## config.mk

```make
export PLATFORM = ihp-sg13g2
export DESIGN_NAME = wb_port_arbiter
export DESIGN_NICKNAME = d
export VERILOG_FILES = /design/src/rtl/wb_port_arbiter.sv
export SDC_FILE = /design/constraint.sdc
export NUM_CORES = 1
export LEC_CHECK = 0
export BUFFER_PORTS_ARGS = -buffer_cell sg13g2_buf_2
export CORE_MARGIN = 35
export CORE_UTILIZATION = 45
export CTS_BUF_LIST = sg13g2_buf_16
export DETAILED_ROUTE_END_ITERATION = 8
export GPL_TIMING_DRIVEN = 0
export HOLD_SLACK_MARGIN = 0.12
export PLACE_DENSITY = 0.81
export SYNTH_ARGS = -nofsm -noshare
export SYNTH_HDL_FRONTEND = slang
export SYNTH_SLANG_ARGS = --single-unit
```

## constraint.sdc

```tcl
create_clock -name clk -period 1.6 [get_ports clk]
set_input_delay 0.16 -clock clk [delete_from_list [all_inputs] [get_ports clk]]
set_output_delay 0.16 -clock clk [all_outputs]
set_load 0.005 [all_outputs]
```

## src/rtl/wb_port_arbiter.sv

```systemverilog
// Round-robin writeback arbiter for the single RF write port,
// with a pending-write scoreboard consulted by decode.
module wb_port_arbiter #(
    parameter int N_SRC = 3,
    parameter int AW    = 5,
    parameter int DW    = 32
) (
    input  logic                  clk,
    input  logic                  rst_n,
    input  logic [N_SRC-1:0]      src_valid,
    output logic [N_SRC-1:0]      src_ready,
    input  logic [N_SRC*AW-1:0]   src_addr,
    input  logic [N_SRC*DW-1:0]   src_data,
    input  logic                  iss_valid,
    input  logic [AW-1:0]         iss_rd,
    input  logic [AW-1:0]         q_rs1,
    input  logic [AW-1:0]         q_rs2,
    output logic                  q_rs1_busy,
    output logic                  q_rs2_busy,
    output logic                  wb_we,
    output logic [AW-1:0]         wb_addr,
    output logic [DW-1:0]         wb_data,
    output logic [(1<<AW)-1:0]    busy_vec
);

    localparam int PW = (N_SRC > 1) ? $clog2(N_SRC) : 1;
    localparam int NR = 1 << AW;

    logic [PW-1:0] last_q, last_d;
    logic          we_q, we_d;
    logic [AW-1:0] addr_q, addr_d;
    logic [DW-1:0] data_q, data_d;
    logic [NR-1:0] busy_q, busy_d;

    logic [AW-1:0] addr_a [N_SRC];
    logic [DW-1:0] data_a [N_SRC];
    logic [PW-1:0] cand [N_SRC];
    logic [PW-1:0] gnt_idx;
    logic          fire;
    logic [AW-1:0] g_addr;
    logic [DW-1:0] g_data;

    for (genvar i = 0; i < N_SRC; i++) begin : g_unpack
        assign addr_a[i] = src_addr[i*AW +: AW];
        assign data_a[i] = src_data[i*DW +: DW];
    end

    // Search order starts just after the last winner and wraps.
    always_comb begin
        for (int k = 0; k < N_SRC; k++) begin
            cand[k] = PW'((int'(last_q) + k + 1) % N_SRC);
        end
    end

    always_comb begin
        src_ready = '0;
        gnt_idx   = last_q;
        fire      = 1'b0;
        for (int k = 0; k < N_SRC; k++) begin
            if (!fire && src_valid[cand[k]]) begin
                fire               = 1'b1;
                gnt_idx            = cand[k];
                src_ready[cand[k]] = 1'b1;
            end
        end
    end

    assign g_addr = addr_a[gnt_idx];
    assign g_data = data_a[gnt_idx];

    always_comb begin
        last_d = fire ? gnt_idx : last_q;
        we_d   = fire && (g_addr != '0);
        addr_d = fire ? g_addr : addr_q;
        data_d = fire ? g_data : data_q;
    end

    // Set after clear so a same-cycle reissue keeps the register pending.
    always_comb begin
        busy_d = busy_q;
        if (we_q) begin
            busy_d[addr_q] = 1'b0;
        end
        if (iss_valid && (iss_rd != '0)) begin
            busy_d[iss_rd] = 1'b1;
        end
        busy_d[0] = 1'b0;
    end

    always_ff @(posedge clk) begin
        if (!rst_n) begin
            last_q <= PW'(N_SRC - 1);
            we_q   <= 1'b0;
            addr_q <= '0;
            data_q <= '0;
            busy_q <= '0;
        end else begin
            last_q <= last_d;
            we_q   <= we_d;
            addr_q <= addr_d;
            data_q <= data_d;
            busy_q <= busy_d;
        end
    end

    assign wb_we      = we_q;
    assign wb_addr    = addr_q;
    assign wb_data    = data_q;
    assign busy_vec   = busy_q;
    assign q_rs1_busy = busy_q[q_rs1];
    assign q_rs2_busy = busy_q[q_rs2];

endmodule

```

# Yosys cells after proc, flatten, opt, wreduce, memory -nomap -nowiden
# Index checks and enable logic that the tools add are counted.
[word_totals]
register_bits = 72
inputBits = 132
output_inout_bits = 75
word_cells = 82
[op_classes]
n_addsub = 4
div = 3
magnitude_cmp = 13
mux = 37
bitwise_logic = 6
reduce_logical = 13
[op_table]
columns = ["op", "n"]
rows = [
  ["$mux 32", 4],
  ["$mod 32x3->32 const B", 3],
  ["$bmux 32 s2", 1],
  ["$and 32x32->32", 1],
  ["$not 32->32", 1],
  ["$or 32x32->32", 1],
  ["$lt 5x6->1 const B", 4],
  ["$mux 1", 13],
  ["$bmux 1 s5", 2],
  ["$bmux 5 s2", 1],
  ["$demux 1 s5", 2],
  ["$ge 5x1->1 const B", 2],
  ["$mux 5", 2],
  ["$reduce_bool 5->1", 2],
  ["$logic_and 1x1->1", 9],
  ["$lt 2x3->1 const B", 3],
  ["$mux 3", 3],
  ["$add 3x1->4 const B", 2],
  ["$bmux 1 s2", 3],
  ["$demux 1 s2", 3],
  ["$ge 2x1->1 const B", 3],
  ["$mux 2", 3],
  ["$or 3x3->3", 2],
  ["$add 2x1->3 const B", 1],
  ["other kinds (4)", 5],
]

# Depth between registers and ports, before layout
# Gate-level depths: netlist of the first run.
[logic_depth]
ltp_word = 17
ltp_mapped = 10

# Worst setup path before layout of the first run
# No wires, ideal clock.
[synth_timing]
path_kind = "register -> register"
startpoint = "register last_q[0]"
endpoint = "register we_q, in the netlist wb_we"
setup_time_ns = 0.128
arrival_ns = 1.175
required_time_ns = 1.472
setup_slack_ns = 0.297
stages_incl_launch_ff = 9
period_less_slack_ns = 1.303
path_cell_list = "dfrbpq_1 -> buf_16 -> nand3b_1 -> nand3_1 -> buf_4 -> a221oi_1 -> a221oi_1 -> and4_1 -> a21oi_2"
[synth_between]
elab_chain_len = 17
[synth_lines]
columns = ["item", "line_no", "rtl"]
rows = [
  ["start, declared", "29", "logic [PW-1:0] last_q, last_d;"],
  ["start signal, assigned", "92", "last_q <= PW'(N_SRC - 1);"],
  ["start signal, assigned", "98", "last_q <= last_d;"],
  ["branches (longest 16 deep; another with $mod 32x3->32)", "--", ""],
  ["$logic_and 1x1->1 (*)", "73", "we_d = fire && (g_addr != '0);"],
  ["end signal, assigned", "99", "we_q <= we_d;"],
  ["end, declared", "30", "logic we_q, we_d;"],
]
# Every way passes the cells marked *. The select of a mux whose other input is x is not followed.
# A chain may end at the register's enable or synchronous reset.

# Worst setup path after layout of the first run
# Same ends and word-level chain as after synthesis.

==> results of run 1 <==
## critical path, delay by kind of cell, from the launching register on
kind | cells | cell delay (ps)
flip-flops | 1 | 190
buffers and inverters | 5 | 470
AND/OR/NAND/NOR | 3 | 410
AO/OA/AOI/OAI | 3 | 370
## worst paths after layout
| path | slack [ps] | cells past startpoint | end | startpoint |
|---|---|---|---|---|
| min reg2reg | 300 | 2 | wb_data[18] | wb_data[18] |
| min | 200 | 4 | wb_data[28] | src_data[92] |
| max reg2reg | 50 | 11 | wb_we | last_q[0] |
| max | 50 | 11 | wb_we | last_q[0] |
## cells in the mapped netlist
| library cell | n |
|---|---|
| nor2_1 | 27 |
| tiehi | 1 |
| buf_2 | 5 |
| a21o_1 | 31 |
| mux2_1 | 5 |
| a221oi_1 | 37 |
| o21ai_1 | 65 |
| and3_1 | 6 |
| buf_1 | 32 |
| nor2_2 | 2 |
| nand2_1 | 73 |
| nand3_1 | 15 |
| nand2b_1 | 12 |
| and2_1 | 8 |
| or3_1 | 1 |
| buf_16 | 1 |
| nor3_1 | 5 |
| or2_1 | 4 |
| dfrbpq_1 | 71 |
| nor2b_1 | 11 |
| mux4_1 | 17 |
| and4_1 | 1 |
| buf_8 | 4 |
| nand2_2 | 2 |
| a21oi_1 | 27 |
| buf_4 | 4 |
| nand4_1 | 1 |
| nand3b_1 | 4 |
| inv_1 | 43 |
| a21oi_2 | 1 |
| a22oi_1 | 14 |
| tielo | 1 |
| nor4_1 | 1 |
## per-layer routing
metal,vias up,wire [µm]
Metal1,2569,-
Metal2,2454,13500
Metal3,243,13700
Metal4,4,1240
Metal5,-,16
## layout by cell type, fill, tap and decap left out, drive strengths merged, types with 6 or more instances in the layout
| master | n |
|---|---|
| a21o | 31 |
| a21oi | 28 |
| a221oi | 37 |
| a22oi | 14 |
| and2 | 8 |
| and3 | 6 |
| buf | 305 |
| dfrbpq | 71 |
| inv | 52 |
| mux4 | 17 |
| nand2 | 75 |
| nand2b | 12 |
| nand3 | 15 |
| nor2 | 29 |
| nor2b | 11 |
| o21ai | 65 |
| tiehi | 71 |
## final cells by class
| class | count | area (µm²) |
|---|---|---|
| Buffer | 46 | 523 |
| Clock buffer | 17 | 771 |
| Clock inverter | 9 | 49.0 |
| Fill cell | 866 | 6040 |
| Inverter | 43 | 234 |
| Multi-Input combinational cell | 370 | 4140 |
| Sequential cell | 71 | 3480 |
| Tie cell | 72 | 523 |
| Timing Repair Buffer | 242 | 2220 |
## sequential cells by signal, indices dropped and copies added (netlist names)
| register | count |
|---|---|
| wb_data | 32 |
| busy_vec | 31 |
| wb_addr | 5 |
| last_q | 2 |
| wb_we | 1 |
## kinds of logic (layout without fill, tap and decap cells)
kind of cell    Yosys count  count (layout)  synth area share [%]
mux                      22              22                  8.88
buf+inv                  89             357                  8.53
flops                    71              71                  41.8
simple gates            173             173                  17.4
compound gates          175             175                  23.2
other cells               2              72                 0.175
## per-stage QoR
stage	worst slack [ps]	instance area, µm²	hold WS (ps)
final	46.1	11900	200
after detailed placement	-397	10800	298
after floorplan	297	8830	281
after CTS	8.42	11700	188
after global placement	142	10600	286
after global routing	-15.0	11900	196
## timing repair
action / 4_1_cts / 5_1_grt
pin swaps: 1 / 6
hold endpoints to repair: 0 / 0
setup buffers: 5 / 10
gates resized for setup: 18 / 19
setup endpoints to repair: 35 / 33
## power by group
group,switching (mW),internal (mW)
clock,0.637,1.55
combinational,0.442,0.431
sequential,0.0453,2.55
total,1.12,4.53
==> results.md, run 1 <==
* Pin count of the biggest net entering global routing at 17
* Nets at 995
* Failing checks: max-fanout violations
* Remaining Overflow, GRT at 0
* Clock transition at the registers of the reported paths at 20 ps
* Max-fanout violation count at 1
* Worst min path class: in -> reg
* Hold buffers post-CTS at 0
* Tap cell count at 0
* Arr. time, crit path at 1630 ps
* H-tree Lvls at 4
* Via count at 5270
* CTS buffer count at 17
* Global-route wire length before repair at 40400 µm
* YS warnings at 1
* Dpl hpwl at 23800 µm
* Cell Chain, Critical Path: buf_16 > buf_4 > nand3b_1 > nand3_1 > buf_4 > buf_1 > a221oi_1 > buf_2 > a221oi_1 > and4_1 > a21oi_2
* Vias in the first global route at 5179
* Post-route ant nets at 0
* Initial Util at 46.3%
* GPL Wtd Cong at 0.629
* Metal2 GRT Util at 20.5%
* Antenna cells at 0
* Row count at 35
* Leak at 474 nW
* Height of the chip at 206 µm
* Final hold viol count at 0
* # IOs at 207
* Crit Path Class: reg -> reg
* Core area at 18000 µm²
* Total power at 5.66 mW
* Max Clk Rate at 644 MHz
* Seq/Total Area, Yosys at 41.8%
* Post-synth top area share at 41.8%
* Setup TNS at 0 ps
* Die Wd at 206 µm
* Gate Count Post-Synth at 532
* Grt Metal3 use at 14.7%
* Root Driver: buf_16
* Post-Syn Area at 8320 µm²
* Metal4 usage at 0.175%
* Detailed-route wire length at 28500 µm
* GRT Total Usage at 8.70%
* Inst Count DP at 829
* Leading area contributor after synthesis: dfrbpq_1
* Layout Utilization at 66.4%
* Period utilisation layout at 97.1%
* Final number of setup-violating endpoints at 0
* Busiest layer in global routing: Metal2
* Die ar. at 42400 µm²
* Final Max Slew Viols at 0
* Clock latency on the worst-skew pair at 210 ps
* Final Skew at 8.52 ps
* Residual DRC count at 0
* Layout cell share with drive strength beyond 1 at 29.3%
* Worst-path fanout max at 8
* Layout area overhead at 43.5%
* Worst slew pin tran at 365 ps
* Worst path required time at 1680 ps
* Port-buffer cells at 197
* CP peak stage delay at 220 ps
* Post-Syn Area per Cell at 15.6 µm²
* Clock sink count at 71
* Worst VDD drop at 6.10 mV
* Yosys cell types at 33
* Minimum clock period at 1550 ps
* Vias per inst at 6.06
* Flops & latches, synth at 71
* Drt initial violations at 422
* Avg WL per Cell at 32.8 µm
* Crit start category: flip-flop
* Initial antenna violation count at 0
* CTS tree: built
* Critical-path top delay cell: a221oi_1
* Non-filler cells, final at 870
* Longest Clk Path Bufs at 2
* CP Capture Type: flip-flop
* Area contributors post-synth: dfrbpq_1 (42%), mux4_1 (7.8%), o21ai_1 (7.1%)
* Status: complete, but fails checks
* Rel. slew slack at 85.4%
* P per Cell Area at 474 nW/µm²
* Pre-Repair DR Iteration Count at 5
* Max Cap Viol at 0
(Power assumes the default switching activity.)
==> inputs of run 2 (changes only) <==
ABC_AREA = 1   (was default)
==> results.md, run 2 <==
* Residual DRC count at 0
* Row count at 36
* Max reg flops at 32
* Period utilisation layout at 117%
* Most common cell in the synthesized netlist: o21ai_1
* Clock power frac at 16.9%
* Vias per inst at 5.98
* Sequential share of power at 24.5%
* Final Skew at 13.5 ps
* Remaining Overflow, GRT at 0
* Yosys cell types at 28
* Failing checks: max-fanout violations, negative setup slack
* Max-fanout violation count at 1
* Height of the chip at 209 µm
* Final hold viol count at 0
* Gate family responsible for the most delay along the worst path: simple AND/OR/NAND/NOR gates
* Drt initial violations at 631
* Longest Clk Path Bufs at 2
* Final setup margin at -280 ps
* Final Max Slew Viols at 0
* # IOs at 207
* YS warnings at 1
* Pint at 8.43 mW
* Die ar. at 43800 µm²
* Antenna cells at 0
* Initial Util at 46.1%
* Max Cap Viol at 0
* Vias in the first global route at 5871
* Main synth FF type: dfrbpq_1
* Core area at 18900 µm²
* Clock latency on the worst-skew pair at 220 ps
* Clock sink count at 71
* CTS tree: built
* Gate Count Post-Synth at 705
* Switching power at 4.51 mW
* Layout area overhead at 54.1%
* Setup TNS at -7020 ps
* CP Capture Type: flip-flop
* Clock transition at the registers of the reported paths at 20 ps
* Leak at 468 nW
* Avg WL per Cell at 31.4 µm
* Die Wd at 209 µm
* Pre-CTS setup slack at -606 ps
* Layout cell share with drive strength beyond 1 at 32.4%
* Most instantiated cells after synthesis: o21ai_1 (148), inv_1 (126), nand2_1 (98)
* Post-route ant nets at 0
* Leading area contributor after synthesis: dfrbpq_1
* Post-Syn Area at 8730 µm²
* GPL Wtd Cong at 0.620
* Arr. time, crit path at 1970 ps
* Routed wl Metal3 at 15700 µm
* Worst-path fanout max at 5
* Worst slew pin tran at 353 ps
* Worst VDD drop at 13.7 mV
* Port-buffer cells at 201
* Pin count of the biggest net entering global routing at 17
* H-tree Lvls at 4
* Dpl hpwl at 23900 µm
* Critical-path top delay cell: dfrbpq_2
* Root Driver: buf_16
* Hold buffers post-CTS at 0
* Metal2 wire length at 15700 µm
* Inst Count DP at 1007
* Worst path required time at 1690 ps
* Post-synth top area share at 39.9%
* Comb pwr share at 58.5%
* CTS buffer count at 17
* Metal4 WL at 2540 µm
* CP peak stage delay at 220 ps
* Tap cell count at 0
* Initial antenna violation count at 0
* Most common cell after layout, fill and taps aside: buf_2
* Rel. slew slack at 85.9%
* Layout Utilization at 71.0%
* RSZ-0062 raised after global routing: yes
* P per Cell Area at 962 nW/µm²
* Flops & latches, synth at 71
* Most frequent cells in the layout: buf_2 (212), o21ai_1 (148), inv_1 (132)
* Total power at 12.9 mW
* Detailed-route wire length at 33900 µm
* Area contributors post-synth: dfrbpq_1 (40%), o21ai_1 (15%), a21oi_1 (9.8%)
* Crit Path Class: reg -> reg
* Global-route wire length before repair at 45000 µm
* Via count at 6452
* Highest Signal Layer: Metal5
* Crit path buf inv count at 3
* Cell Chain, Critical Path: xnor2_1 > nand2_1 > nand2_2 > buf_1 > nand2_2 > nand2_1 > nand2_1 > nand2_2 > nand2_2 > buf_1 > buf_1 > o21ai_1 > nand3_1 > nand2_1 > nor2_1 > nor2b_1
* Pre-Repair DR Iteration Count at 5
* Max Clk Rate at 532 MHz
* Worst min path class: in -> reg
* Post-Syn Area per Cell at 12.4 µm²
* Non-filler cells, final at 1079
* Sw frac at 34.9%
* GRT Total Usage at 9.19%
* Nets at 1204
* Crit start category: flip-flop
* Status: complete, but fails checks
* Minimum clock period at 1880 ps
* Seq/Total Area, Yosys at 39.9%
* Filler cells at 842
* Final number of setup-violating endpoints at 40
==> run 2: changes by cell type in the layout (fill, tap and decap cells not counted), sizes merged, moves of 6 or more <==
cell,change
inv,+86
o21ai,+83
a21oi,+66
a221oi,-37
nand2,+31
buf,+27
a21o,-24
nor3,+22
mux4,-17
nand3,+16
nand2b,-9
and2,-6
and3,-6
==> run 2: path summary, 6_finish.rpt <==
| check | start | to | slack [ps] | depth (start not counted) |
|---|---|---|---|---|
| max | last_q[1] | wb_we | -280 | 16 |
| min | src_data[19] | wb_data[19] | 200 | 5 |
| max reg2reg | last_q[1] | wb_we | -280 | 16 |
| min reg2reg | wb_data[6] | wb_data[6] | 300 | 2 |
==> run 2: area by class of cell <==
| cell class | count | area, µm² | area share, % |
|---|---|---|---|
| clock buffer | 17 | 771 | 5.73 |
| inverter | 129 | 720 | 5.36 |
| clock inverter | 9 | 49.0 | 0.364 |
| tie | 72 | 523 | 3.89 |
| buffer | 35 | 510 | 3.79 |
| multi-input combinational | 466 | 4410 | 32.8 |
| timing repair buffer | 280 | 2980 | 22.2 |
| sequential | 71 | 3480 | 25.9 |
==> run 2: logic make-up after synthesis <==
kind of cell	count (synthesis)	share of synthesized area, %
xor gates and xnor gates	1	0.166
and+or+nand+nor	206	19.4
other	2	0.166
buffers and inverters	166	13.0
AOI/OAI and AO/OA	258	27.3
DFF	71	39.9
muxes	1	0.208
==> run 2: what timing repair did <==
item,in CTS,in global routing
pin swaps,17,41
resized for setup,107,45
setup buffers,28,21
setup endpoints to repair,41,43
==> run 2: power groups by stage <==
| stage | clock network, mW | registers (mW) | logic (mW) |
|---|---|---|---|
| final | 2.19 | 3.17 | 7.57 |
| after global routing | 2.27 | 3.20 | 7.98 |
| after CTS | 2.19 | 3.16 | 6.31 |
| after detailed placement | 0 | 3.17 | 4.16 |
| after global placement | 0 | 3.16 | 3.85 |
| after floorplan | 0 | 3.14 | 2.73 |
==> run 2: stage by stage <==
stage / instance area (µm²) / hold slack (ps)
2_1_floorplan: 9240 / 284
3_3_place_gp: 11100 / 286
3_5_place_dp: 11300 / 289
4_1_cts: 13000 / 173
5_1_grt: 13400 / 183
6_report: 13400 / 200
==> run 2: per-layer routing <==
layer,track usage [%],up-vias
Metal5,0,-
Metal4,0.136,6
Metal3,15.7,431
Metal2,21.5,2966
Metal1,-,3049
==> run 2: worst reg2reg max path: stages, from the launching register on <==
cell and delay [ps]:
dfrbpq_2 220, xnor2_1 200, nand2_1 110, nand2_2 60
buf_1 90, nand2_2 80, nand2_1 60, nand2_1 60
nand2_2 50, nand2_2 100, buf_1 90, buf_1 90
o21ai_1 150, nand3_1 220, nand2_1 70, nor2_1 50
nor2b_1 70
==> inputs of run 3 (changes only) <==
ABC_AREA = default   (was 1)
CTS_BUF_LIST = sg13g2_buf_4   (was sg13g2_buf_16)
HOLD_SLACK_MARGIN = default   (was 0.12)
==> results.md, run 3 (synthesized netlist as in run 1, its figures left out) <==
* Status: complete, but fails checks
* Failing checks: max-fanout violations
* Crit start category: flip-flop
* Remaining Overflow, GRT at 0
* Core area at 18000 µm²
* Hold Path Depth at 4
* Nets at 996
* Arr. time, crit path at 1750 ps
* Metal4 WL at 1290 µm
* Leak at 486 nW
* Clock transition at the registers of the reported paths at 50 ps
* Filler cells at 914
* Vias in the first global route at 5117
* Die Wd at 206 µm
* Worst VDD drop at 4.65 mV
* GPL Wtd Cong at 0.629
* P per Cell Area at 377 nW/µm²
* Residual DRC count at 0
* Worst min path class: in -> reg
* Root Driver: buf_4
* Height of the chip at 206 µm
* GRT Total Usage at 8.58%
* Gate family responsible for the most delay along the worst path: buffers and inverters
* Vias per inst at 6.00
* Layout area overhead at 37.4%
* Final Skew at 7.17 ps
* Layout Utilization at 63.6%
* H-tree Lvls at 4
* Layout cell share with drive strength beyond 1 at 29.0%
* Clock latency on the worst-skew pair at 290 ps
* Dpl hpwl at 23800 µm
* Detailed-route wire length at 28100 µm
* Hold buffers post-CTS at 0
* R2r startpoint: last_q[0]
* Max-fanout violation count at 1
* Worst-path fanout max at 8
* Tap cell count at 0
* R2R depth at 11
* Worst path required time at 1760 ps
* Rel. slew slack at 85.5%
* Max Cap Viol at 0
* Crit path buf inv count at 5
* Metal2 wire length at 13200 µm
* Antenna cells at 0
* Die ar. at 42400 µm²
* Routed wl Metal3 at 13600 µm
* Hold EP: wb_data[28]
* Setup TNS at 0 ps
* Max Clk Rate at 630 MHz
* Cell Chain, Critical Path: buf_16 > buf_4 > nand3b_1 > nand3_1 > buf_4 > buf_1 > a221oi_1 > buf_2 > a221oi_1 > and4_1 > a21oi_2
* Post-route ant nets at 0
* Initial antenna violation count at 0
* Most frequent cells in the layout: buf_2 (204), nand2_1 (71), tiehi (71)
* Port-buffer cells at 197
* Initial Util at 46.3%
* Reg-to-reg endpoint: wb_we
* CTS tree: built
* Critical-path top delay cell: a221oi_1
* Final number of setup-violating endpoints at 0
* CP Capture Type: flip-flop
* Final hold viol count at 0
* Multi-input gate area at 4140 µm²
* Final Max Slew Viols at 0
* Drt initial violations at 415
* CTS buffer count at 17
* Min Hold Slack at 117 ps
* # IOs at 207
* Period utilisation layout at 99.2%
* Global-route wire length before repair at 39800 µm
* Minimum clock period at 1590 ps
* Via count at 5228
* Pin count of the biggest net entering global routing at 17
* Avg WL per Cell at 32.3 µm
* Longest Clk Path Bufs at 2
* Most common cell after layout, fill and taps aside: buf_2
* CP peak stage delay at 240 ps
* Clock sink count at 71
* Register area at 3480 µm²
* Worst R2R Setup Slack at 10 ps
* Max reg flops at 32
* Worst slew pin tran at 363 ps
* Hold Path Origin: src_data[92]
* Crit Path Class: reg -> reg
* Row count at 35
* Pre-Repair DR Iteration Count at 5
## run 3: worst reg2reg max path: stages (launching register included)
cell	delay, ps
dfrbpq_2	200
buf_16	80
buf_4	90
nand3b_1	130
nand3_1	70
buf_4	100
buf_1	80
a221oi_1	90
buf_2	120
a221oi_1	240
and4_1	210
a21oi_2	60
## run 3: through the flow
| stage | power, mW | cell area, µm² | worst slack (ps) | instances |
|---|---|---|---|---|
| 2_1_floorplan | 3.04 | 8830 | 297 | 602 |
| 3_5_place_dp | 3.41 | 10800 | -397 | 829 |
| 6_report | 4.31 | 11400 | 13.6 | 871 |
| 5_1_grt | 4.48 | 11400 | -26.1 | 871 |
| 4_1_cts | 4.27 | 11200 | 13.7 | 860 |
| 3_3_place_gp | 3.36 | 10600 | 142 | 799 |
## run 3: area by class of cell
class	instances	area share (%)
Buffer	46	4.57
Multi-Input combinational cell	370	36.2
Clock inverter	9	0.429
Clock buffer	17	2.16
Timing Repair Buffer	243	19.6
Inverter	43	2.05
Tie cell	72	4.57
Sequential cell	71	30.5
## run 3: power by group
group / internal (mW) / switching (mW) / total, mW
Combinational: 0.435 / 0.441 / 0.876
Sequential: 2.54 / 0.0447 / 2.59
Clock: 0.404 / 0.443 / 0.847
## run 3: repair_timing
item | in CTS | in global routing
gates resized for setup | 17 | 20
endpoints found under the setup margin | 35 | 33
setup buffers | 5 | 11
pin swaps | 1 | 7
## run 3: worst max-delay path by stage
stage | from | end | slack [ps] | depth (start not counted)
CTS | last_q[1] | wb_data[15] | 10 | 13
global route | last_q[0] | wb_we | -30 | 11
finish | last_q[0] | wb_we | 10 | 11
detailed placement | last_q[0] | wb_data[29] | -400 | 13
global placement | src_valid[1] | wb_data[7] | 140 | 9
floorplan | last_q[0] | wb_we | 300 | 8
## run 3: layer usage
metal | part of all wire [%] | up-vias | track usage (%)
Metal4 | 4.6 | 6 | 0.165
Metal3 | 48 | 248 | 14.7
Metal2 | 47 | 2407 | 20.0
Metal5 | 0.19 | - | 0
Metal1 | - | 2567 | -
